File: config.mk
export PLATFORM = asap7
export DESIGN_NAME = sumdiff_decoder
export DESIGN_NICKNAME = d
export VERILOG_FILES = /design/src/rtl/sumdiff_decoder.sv
export SDC_FILE = /design/constraint.sdc
export NUM_CORES = 1
export LEC_CHECK = 0
export BUFFER_PORTS_ARGS = -buffer_cell BUFx2_ASAP7_75t_R
export CORE_MARGIN = 1
export CORE_UTILIZATION = 60
export CORNER = BC
export DETAILED_ROUTE_END_ITERATION = 7
export GPL_ROUTABILITY_DRIVEN = 1
export PLACE_DENSITY = 0.83
export SLEW_MARGIN = 20
export SYNTH_ARGS = -nofsm -noshare
export SYNTH_HDL_FRONTEND = slang
export SYNTH_SLANG_ARGS = --single-unit
export TNS_END_PERCENT = 20
File: constraint.sdc
# times in ps, capacitances in fF
create_clock -name clk -period 480 [get_ports clk]
set_input_delay 48 -clock clk [delete_from_list [all_inputs] [get_ports clk]]
set_output_delay 48 -clock clk [all_outputs]
set_load 1 [all_outputs]
File: src/rtl/sumdiff_decoder.sv
// sumdiff_decoder: recovers A and B from an encoded sum S = A+B and
// difference D = A-B, computing A = (S+D)/2 and B = (S-D)/2 bit-serially,
// LSB first, with one add slice and one subtract slice.
// Optional feature macro: SUMDIFF_RANGE_CHECK_EN adds the range_err output.
module sumdiff_decoder #(
  parameter int WIDTH = 4
) (
  input  logic             clk,
  input  logic             rst_n,
  input  logic             in_valid,
  output logic             in_ready,
  input  logic [WIDTH:0]   s_in,
  input  logic [WIDTH:0]   d_in,
  output logic             out_valid,
  input  logic             out_ready,
  output logic [WIDTH-1:0] a_out,
  output logic [WIDTH-1:0] b_out,
  output logic             parity_err
`ifdef SUMDIFF_RANGE_CHECK_EN
  ,
  output logic             range_err
`endif
);

  // Internal arithmetic width: two guard bits so T and U never overflow.
  localparam int EW = WIDTH + 3;
  localparam int CW = $clog2(EW);

  typedef enum logic [1:0] {
    IDLE = 2'd0,
    BUSY = 2'd1,
    DONE = 2'd2
  } state_t;

  state_t state_q, state_d;

  logic [EW-1:0]    sSh_q, sSh_d;
  logic [EW-1:0]    dSh_q, dSh_d;
  logic             addCarry_q, addCarry_d;
  logic             subCarry_q, subCarry_d;
  logic [CW-1:0]    cnt_q, cnt_d;
  logic [WIDTH-1:0] tSh_q, tSh_d;
  logic [WIDTH-1:0] uSh_q, uSh_d;
  logic [WIDTH-1:0] a_q, a_d;
  logic [WIDTH-1:0] b_q, b_d;
  logic             parity_q, parity_d;
`ifdef SUMDIFF_RANGE_CHECK_EN
  logic             rangeAcc_q, rangeAcc_d;
  logic             rangeErr_q, rangeErr_d;
`endif

  logic sBit, dBit, dInv;
  logic tBit, uBit;
  logic addCarryNext, subCarryNext;
  logic lastBit, midBit;

  // Full-adder slices: T = S + D and U = S + ~D + 1, one bit per cycle.
  always_comb begin
    sBit         = sSh_q[0];
    dBit         = dSh_q[0];
    dInv         = ~dBit;
    tBit         = sBit ^ dBit ^ addCarry_q;
    addCarryNext = (sBit & dBit) | (sBit & addCarry_q) | (dBit & addCarry_q);
    uBit         = sBit ^ dInv ^ subCarry_q;
    subCarryNext = (sBit & dInv) | (sBit & subCarry_q) | (dInv & subCarry_q);
    lastBit      = (cnt_q == CW'(EW - 1));
    midBit       = (cnt_q != '0) && (cnt_q <= CW'(WIDTH));
  end

  // Next-state and datapath updates; bit 0 of each result is dropped (the /2)
  // and only bits 1..WIDTH are shifted into the result registers.
  always_comb begin
    state_d    = state_q;
    sSh_d      = sSh_q;
    dSh_d      = dSh_q;
    addCarry_d = addCarry_q;
    subCarry_d = subCarry_q;
    cnt_d      = cnt_q;
    tSh_d      = tSh_q;
    uSh_d      = uSh_q;
    a_d        = a_q;
    b_d        = b_q;
    parity_d   = parity_q;
`ifdef SUMDIFF_RANGE_CHECK_EN
    rangeAcc_d = rangeAcc_q;
    rangeErr_d = rangeErr_q;
`endif
    case (state_q)
      IDLE: begin
        if (in_valid) begin
          state_d    = BUSY;
          sSh_d      = {2'b00, s_in};
          dSh_d      = {{2{d_in[WIDTH]}}, d_in};
          addCarry_d = 1'b0;
          subCarry_d = 1'b1;
          parity_d   = s_in[0] ^ d_in[0];
          cnt_d      = '0;
`ifdef SUMDIFF_RANGE_CHECK_EN
          rangeAcc_d = 1'b0;
`endif
        end
      end
      BUSY: begin
        sSh_d      = sSh_q >> 1;
        dSh_d      = dSh_q >> 1;
        addCarry_d = addCarryNext;
        subCarry_d = subCarryNext;
        cnt_d      = cnt_q + CW'(1);
        if (midBit) begin
          tSh_d = {tBit, tSh_q[WIDTH-1:1]};
          uSh_d = {uBit, uSh_q[WIDTH-1:1]};
        end
`ifdef SUMDIFF_RANGE_CHECK_EN
        if (!midBit && (cnt_q != '0)) begin
          rangeAcc_d = rangeAcc_q | tBit | uBit;
        end
`endif
        if (lastBit) begin
          state_d = DONE;
          a_d     = tSh_q;
          b_d     = uSh_q;
`ifdef SUMDIFF_RANGE_CHECK_EN
          rangeErr_d = rangeAcc_q | tBit | uBit;
`endif
        end
      end
      DONE: begin
        if (out_ready) begin
          state_d = IDLE;
        end
      end
      default: begin
        state_d = IDLE;
      end
    endcase
  end

  // State register; reset aborts any operation in flight.
  always_ff @(posedge clk or negedge rst_n) begin
    if (!rst_n) begin
      state_q <= IDLE;
    end else begin
      state_q <= state_d;
    end
  end

  // Datapath registers: shifters, carries, counter and held results.
  always_ff @(posedge clk or negedge rst_n) begin
    if (!rst_n) begin
      sSh_q      <= '0;
      dSh_q      <= '0;
      addCarry_q <= 1'b0;
      subCarry_q <= 1'b0;
      cnt_q      <= '0;
      tSh_q      <= '0;
      uSh_q      <= '0;
      a_q        <= '0;
      b_q        <= '0;
      parity_q   <= 1'b0;
`ifdef SUMDIFF_RANGE_CHECK_EN
      rangeAcc_q <= 1'b0;
      rangeErr_q <= 1'b0;
`endif
    end else begin
      sSh_q      <= sSh_d;
      dSh_q      <= dSh_d;
      addCarry_q <= addCarry_d;
      subCarry_q <= subCarry_d;
      cnt_q      <= cnt_d;
      tSh_q      <= tSh_d;
      uSh_q      <= uSh_d;
      a_q        <= a_d;
      b_q        <= b_d;
      parity_q   <= parity_d;
`ifdef SUMDIFF_RANGE_CHECK_EN
      rangeAcc_q <= rangeAcc_d;
      rangeErr_q <= rangeErr_d;
`endif
    end
  end

  assign in_ready   = rst_n && (state_q == IDLE);
  assign out_valid  = (state_q == DONE);
  assign a_out      = a_q;
  assign b_out      = b_q;
  assign parity_err = parity_q;
`ifdef SUMDIFF_RANGE_CHECK_EN
  assign range_err  = rangeErr_q;
`endif

endmodule

==> results.tsv, run 1 <==
stage	metric	value	unit
critical_path	critical path fanouts, max	25	
clocking	Root Driver	BUFx2	
layout	Multi-input gate area	10.9	um^2
clocking	maximum clock path buffer count	2	
power	Sw Share	38.1	%
power	peak supply drop	3.14	mV
floorplan	I/O pins	25	
logic_synthesis	Post-Syn Area per Cell	0.150	um^2
critical_path	worst-path cell chain	AND2x2 > BUFx2	
critical_path	CP Capture Type	output pin	
timing	Hold Fails Final Rpt	0	
critical_path	crit start category	flip-flop	
critical_path	Setup CP Type	reg -> out	
detailed_routing	drt pass-1 iters	2	
place	dpl hpwl	301	um
place	Final GP Congestion	0.496	
logic_synthesis	register area share after synthesis	51.3	%
timing	Peak Freq	3990	MHz
logic_synthesis	Cells after Synth	178	
layout	Fill cells	228	
grt	vias in the first global route	1630	
logic_synthesis	library cells used by synthesis	25	
grt	All-Layer GR Usage	7.47	%
timing	post-route minimum period	251	ps
power	Comb power frac	46.3	%
logic_synthesis	Synth Flop Type	DFFASRHQNx1	
grt	Remaining Overflow, GRT	0	
min_path	Hold/Removal Path Class	in -> reg	
floorplan	die area	75.0	um^2
logic_synthesis	Ys Warns	1	
timing	Layout Skew	3.68	ps
layout	Register Area	13.6	um^2
grt	Top Usage Layer GRT	M3	
critical_path	Critical Path Max Stage Delay	109	ps
logic_synthesis	top cells by area, synth	DFFASRHQNx1, OA21x2, AO21x1	
clocking	CTS tree	done	
detailed_routing	DRC Markers	0	
critical_path	Arrival @ worst endpoint	203	ps
clocking	later-pin clock latency in the skew report	38	ps
run	max_cap viols	0	
logic_synthesis	number of synthesized register bits	36	
power	Seq pwr share	42.2	%
critical_path	delay-heaviest family, CP	flip-flops	
layout	ant diodes	0	
grt	GR Layer Usage M2	15.1	%
floorplan	Die Wd	8.66	um
timing	Final period util	52.2	%
logic_synthesis	post-synth top area cell	DFFASRHQNx1	
detailed_routing	WL final	417	um
logic_synthesis	most common cell in the netlist	DFFASRHQNx1	
timing	RSZ-0062 raised after global routing	false	
power	Cell Int Power	0.347	mW
clocking	hold buffer count at CTS	0	
logic_synthesis	Mapped Area	26.6	um^2
power	leakage power	14.2	nW
logic_synthesis	Commonest cells post-synth	DFFASRHQNx1, OA21x2, INVx1, AO21x1, AND3x1	
place	PortBufs	24	
grt	M3 Use GR	15.6	%
grt	first-pass GRT wire length	725	um
timing	Post-Route Hold Slack	19.5	ps
logic_synthesis	FFs w/ async S/R, synth	100	%
clocking	clock tree sinks	36	
timing	Final Max Tran Viols	0	
layout	Area Growth Syn to Fin	17.4	%
power	net switching power	0.213	mW
clocking	total CTS buffers	5	
layout	Final nets	250	
detailed_routing	ANT nets after route	0	
critical_path	Reg2Reg Setup Slack	244	ps
floorplan	Initial Util	62.4	%
grt	largest net degree at the start of global routing	38	
grt	M4 usage in global routing	2.99	%
power	Pwr Density	17900	mW/mm^2
clocking	htree depth	2	
layout	final instance area	31.2	um^2
logic_synthesis	Synth top area share	51.3	%
timing	final setup vio count	0	
timing	worst slew pin tran	164	ps
layout	share of cells above drive strength 1	30.0	%
critical_path	CP max stage cell	DFFASRHQNx1	
critical_path	CP required	432	ps
clocking	post-CTS resize count	0	
floorplan	Core ar.	42.7	um^2
detailed_routing	1st-iter DRT viols	37	
detailed_routing	via/cell ratio	6.00	
critical_path	CP Buf/Inv Count	1	
floorplan	FP Rows	24	
outcome	status	finished clean	
place	dpl cell area	30.6	um^2
timing	setup TNS	0	ps
clocking	Worst-path clk slew	24	ps
power	power share of the clock group	11.5	%
clocking	postcts setup bufs	0	
detailed_routing	DR vias	1711	
detailed_routing	routed length per instance	1.46	um
layout	Final Util	73.2	%
timing	slew margin rel.	48.8	%
floorplan	Die Y	8.66	um
power groups by stage:
stage               Sequential (mW)  Combinational, mW  Clock, mW
CTS                           0.236              0.260     0.0647
detailed placement            0.240              0.259          0
global placement              0.239              0.255          0
floorplan                     0.220              0.243          0
global route                  0.240              0.272     0.0682
finish                        0.236              0.259     0.0644
routing by layer:
metal	routed length, um	vias to the layer above	part of all wire, %
M5	14	0	3.4
M3	225	57	54
M2	152	973	36
M4	25	17	6.0
M7	0	-	0
M1	-	664	-
M6	0	0	0
kinds of logic after synthesis:
logic type	after synthesis	share of synthesized area (%)
other cells	1	0.164
flops	36	51.3
buf+inv	35	7.45
fa+ha+maj	1	0.493
xor+xnor	5	3.01
compound gates	59	23.1
simple gates	41	14.6
layout by cell type (no fill, tap or decap):
| cell type | n |
|---|---|
| OR4x1 | 2 |
| TIEHIx1 | 36 |
| NOR2x1 | 10 |
| AOI22x1 | 1 |
| DFFASRHQNx1 | 36 |
| INVx1 | 26 |
| NOR2x2 | 1 |
| AO22x1 | 4 |
| BUFx8 | 1 |
| BUFx2 | 31 |
| AND5x2 | 1 |
| NAND2x1 | 10 |
| AND3x1 | 13 |
| OR3x1 | 1 |
| XOR2x2 | 1 |
| XNOR2x2 | 4 |
| OA21x2 | 27 |
| INVx5 | 1 |
| AND2x2 | 3 |
| OAI21x1 | 3 |
| MAJx2 | 1 |
| AO21x1 | 16 |
| AOI21x1 | 7 |
| OAI22x1 | 1 |
worst register-to-register path, delay by kind of cell, from the launching register on:
kind	cells	stage delay, ps
buffers and inverters	1	21
AO/OA/AOI/OAI	1	15
flip-flops	1	113
AND/OR/NAND/NOR	2	73
layout make-up:
class / count / share of cell area, %
flip-flops and latches: 36 / 43.7
multi-input cells: 106 / 35.0
repair buffers: 24 / 5.60
tie cells: 36 / 5.04
well taps: 48 / 4.48
inverters: 27 / 3.97
clock buffers: 8 / 2.19
state kept, by name (all words and copies together), names as in the netlist:
signal / flops
subCarry_q: 1
parity_err: 1
cnt_q: 3
sSh_q: 5
addCarry_q: 1
dSh_q: 7
uSh_q: 4
a_out: 4
state_q: 2
tSh_q: 4
b_out: 4
stage by stage:
step           cells  total power, mW  setup slack [ps]
6_report         285            0.560               229
5_1_grt          285            0.580               222
4_1_cts          285            0.562               229
3_5_place_dp     277            0.499               249
3_3_place_gp     277            0.494               253
2_1_floorplan    213            0.463               322
final timing paths:
check / start / end / depth (start not counted)
min in group asynchronous: rst_n / a_out[2]$_DFFE_PN0P_ / 1
worst min register to register: tSh_q[3]$_DFFE_PN0P_ / tSh_q[2]$_DFFE_PN0P_ / 1
worst max-delay path: state_q[0]$_DFFE_PN0P_ / out_valid / 2
worst max register to register: state_q[0]$_DFFE_PN0P_ / tSh_q[0]$_DFFE_PN0P_ / 4
worst min-delay path: s_in[4] / sSh_q[4]$_DFFE_PN0P_ / 2
max in group asynchronous: rst_n / dSh_q[4]$_DFFE_PN0P_ / 1
(Power assumes the default switching activity.)
==> inputs of run 2 (changes only) <==
Settings changed: CORE_UTILIZATION 60 to 58, PLACE_DENSITY 0.83 to 0.81.
Clock period 480 ps to 246 ps, I/O delays scaled along.
==> run 2 against run 1 <==
Core utilization fell by 0.11 points; register-to-register slack got worse by 160 ps; worst setup slack got worse by 180 ps; first-iteration DRC count decreased by 62%; sequential power increased by 84%; die area increased by 2.6%; critical path depth increased by 1; count of clock-buffer cells in the layout down 1; combinational power up 110%; power rose by 96%; critical endpoint is now in_ready; wire length down 0.72%.
==> results.tsv, run 2 (same netlist as run 1, synthesis figures left out) <==
stage	metric	value	unit
outcome	status	finished clean	
detailed_routing	1st-iter DRT viols	14	
clocking	CTS tree	done	
floorplan	die area	77.0	um^2
timing	post-route minimum period	197	ps
clocking	Worst-path clk slew	23	ps
clocking	later-pin clock latency in the skew report	37	ps
timing	slew margin rel.	75.2	%
timing	setup TNS	0	ps
timing	Layout Skew	2.84	ps
power	leakage power	14.7	nW
critical_path	Critical Path Max Stage Delay	55	ps
floorplan	Initial Util	61.4	%
grt	first-pass GRT wire length	714	um
critical_path	critical path fanouts, max	24	
timing	Peak Freq	5060	MHz
timing	Final WS setup	48.5	ps
grt	vias in the first global route	1658	
detailed_routing	routed length per instance	1.43	um
place	PortBufs	24	
layout	share of cells above drive strength 1	31.4	%
critical_path	CP required	221	ps
critical_path	Arrival @ worst endpoint	173	ps
detailed_routing	WL final	414	um
clocking	postcts setup bufs	0	
critical_path	worst-path cell chain	BUFx3 > AND3x1 > BUFx2	
place	Final GP Congestion	0.486	
floorplan	FP Rows	24	
clocking	htree depth	2	
detailed_routing	via/cell ratio	5.94	
floorplan	Core ar.	43.4	um^2
layout	ant diodes	0	
grt	All-Layer GR Usage	7.18	%
detailed_routing	ANT nets after route	0	
timing	Hold Fails Final Rpt	0	
power	peak supply drop	6.45	mV
detailed_routing	DRC Markers	0	
clocking	maximum clock path buffer count	2	
run	max_cap viols	0	
timing	RSZ-0062 raised after global routing	false	
power	Pwr Density	34600	mW/mm^2
floorplan	Die Y	8.78	um
grt	largest net degree at the start of global routing	37	
timing	Post-Route Hold Slack	8.21	ps
critical_path	CP Capture Type	output pin	
timing	Final period util	80.3	%
timing	worst slew pin tran	79.5	ps
detailed_routing	drt pass-1 iters	3	
critical_path	Setup CP Type	reg -> out	
power	Power Total	1.10	mW
detailed_routing	DR vias	1723	
clocking	Root Driver	BUFx2	
timing	final setup vio count	0	
grt	Remaining Overflow, GRT	0	
layout	most flop-heavy register	dSh_q	
clocking	total CTS buffers	5	
layout	Post-Layout Cell Count	290	
critical_path	crit start category	flip-flop	
clocking	clock tree sinks	36	
layout	highest-count cells in the layout ignoring fill and taps	DFFASRHQNx1, TIEHIx1, BUFx2, OA21x2, INVx1	
place	placed cells	280	
layout	Final Util	73.1	%
layout	Final nets	256	
critical_path	CP max stage cell	DFFASRHQNx1	
layout	Top Registers	dSh_q x7, sSh_q x5	
min_path	Hold/Removal Path Class	in -> reg	
floorplan	Die Wd	8.78	um
floorplan	I/O pins	25	
timing	Final Max Tran Viols	0	
layout	max reg flops	7	
place	Placement Setup Slack	84.4	ps
place	dpl hpwl	311	um
place	dpl cell area	30.8	um^2
layout	final instance area	31.7	um^2
layout	Area Growth Syn to Fin	19.1	%
-- run 2: cell type report --
| type | count | area, um^2 |
|---|---|---|
| well taps | 48 | 1.40 |
| flip-flops and latches | 36 | 13.6 |
| multi-input cells | 106 | 10.9 |
| repair buffers | 30 | 2.23 |
| fillers | 216 | 11.7 |
| clock buffers | 7 | 0.671 |
| tie cells | 36 | 1.57 |
| inverters | 27 | 1.24 |
-- run 2: layer usage --
metal | up-vias | track usage, % | wire length (um)
M4 | 16 | 3.00 | 35
M1 | 675 | - | -
M6 | 0 | 0 | 0
M2 | 946 | 14.7 | 147
M3 | 86 | 14.8 | 218
M5 | 0 | 2.53 | 12
M7 | - | 0 | 0
-- run 2: final timing paths --
path                                        start                   end  slack (ps)  cells after the start
max                        state_q[0]$_DFFE_PN0P_              in_ready          49                      3
min                                       s_in[4]  sSh_q[4]$_DFFE_PN0P_           8                      3
max reg2reg                  cnt_q[1]$_DFFE_PN0P_  b_out[3]$_DFFE_PN0P_          79                      3
min reg2reg                  tSh_q[2]$_DFFE_PN0P_  tSh_q[1]$_DFFE_PN0P_          43                      1
max in group asynchronous                   rst_n  uSh_q[1]$_DFFE_PN0P_         217                      2
min in group asynchronous                   rst_n  dSh_q[1]$_DFFE_PN0P_          10                      2
-- run 2: where the power goes --
group	internal [mW]	switching (mW)
sequential	0.351	0.0842
clock	0.0599	0.0689
combinational	0.271	0.262
total	0.681	0.415
-- run 2: repair_timing --
| action | in CTS | in global routing |
|---|---|---|
| endpoints found under the hold margin | 2 | 1 |
| hold buffers | 2 | 1 |
| gates resized for setup | 0 | 0 |
-- run 2: critical path: cells and delay by family, from the launching register on --
kind	cells	cell delay [ps]
flip-flops	1	55
AND/OR/NAND/NOR	1	24
buffers and inverters	2	48
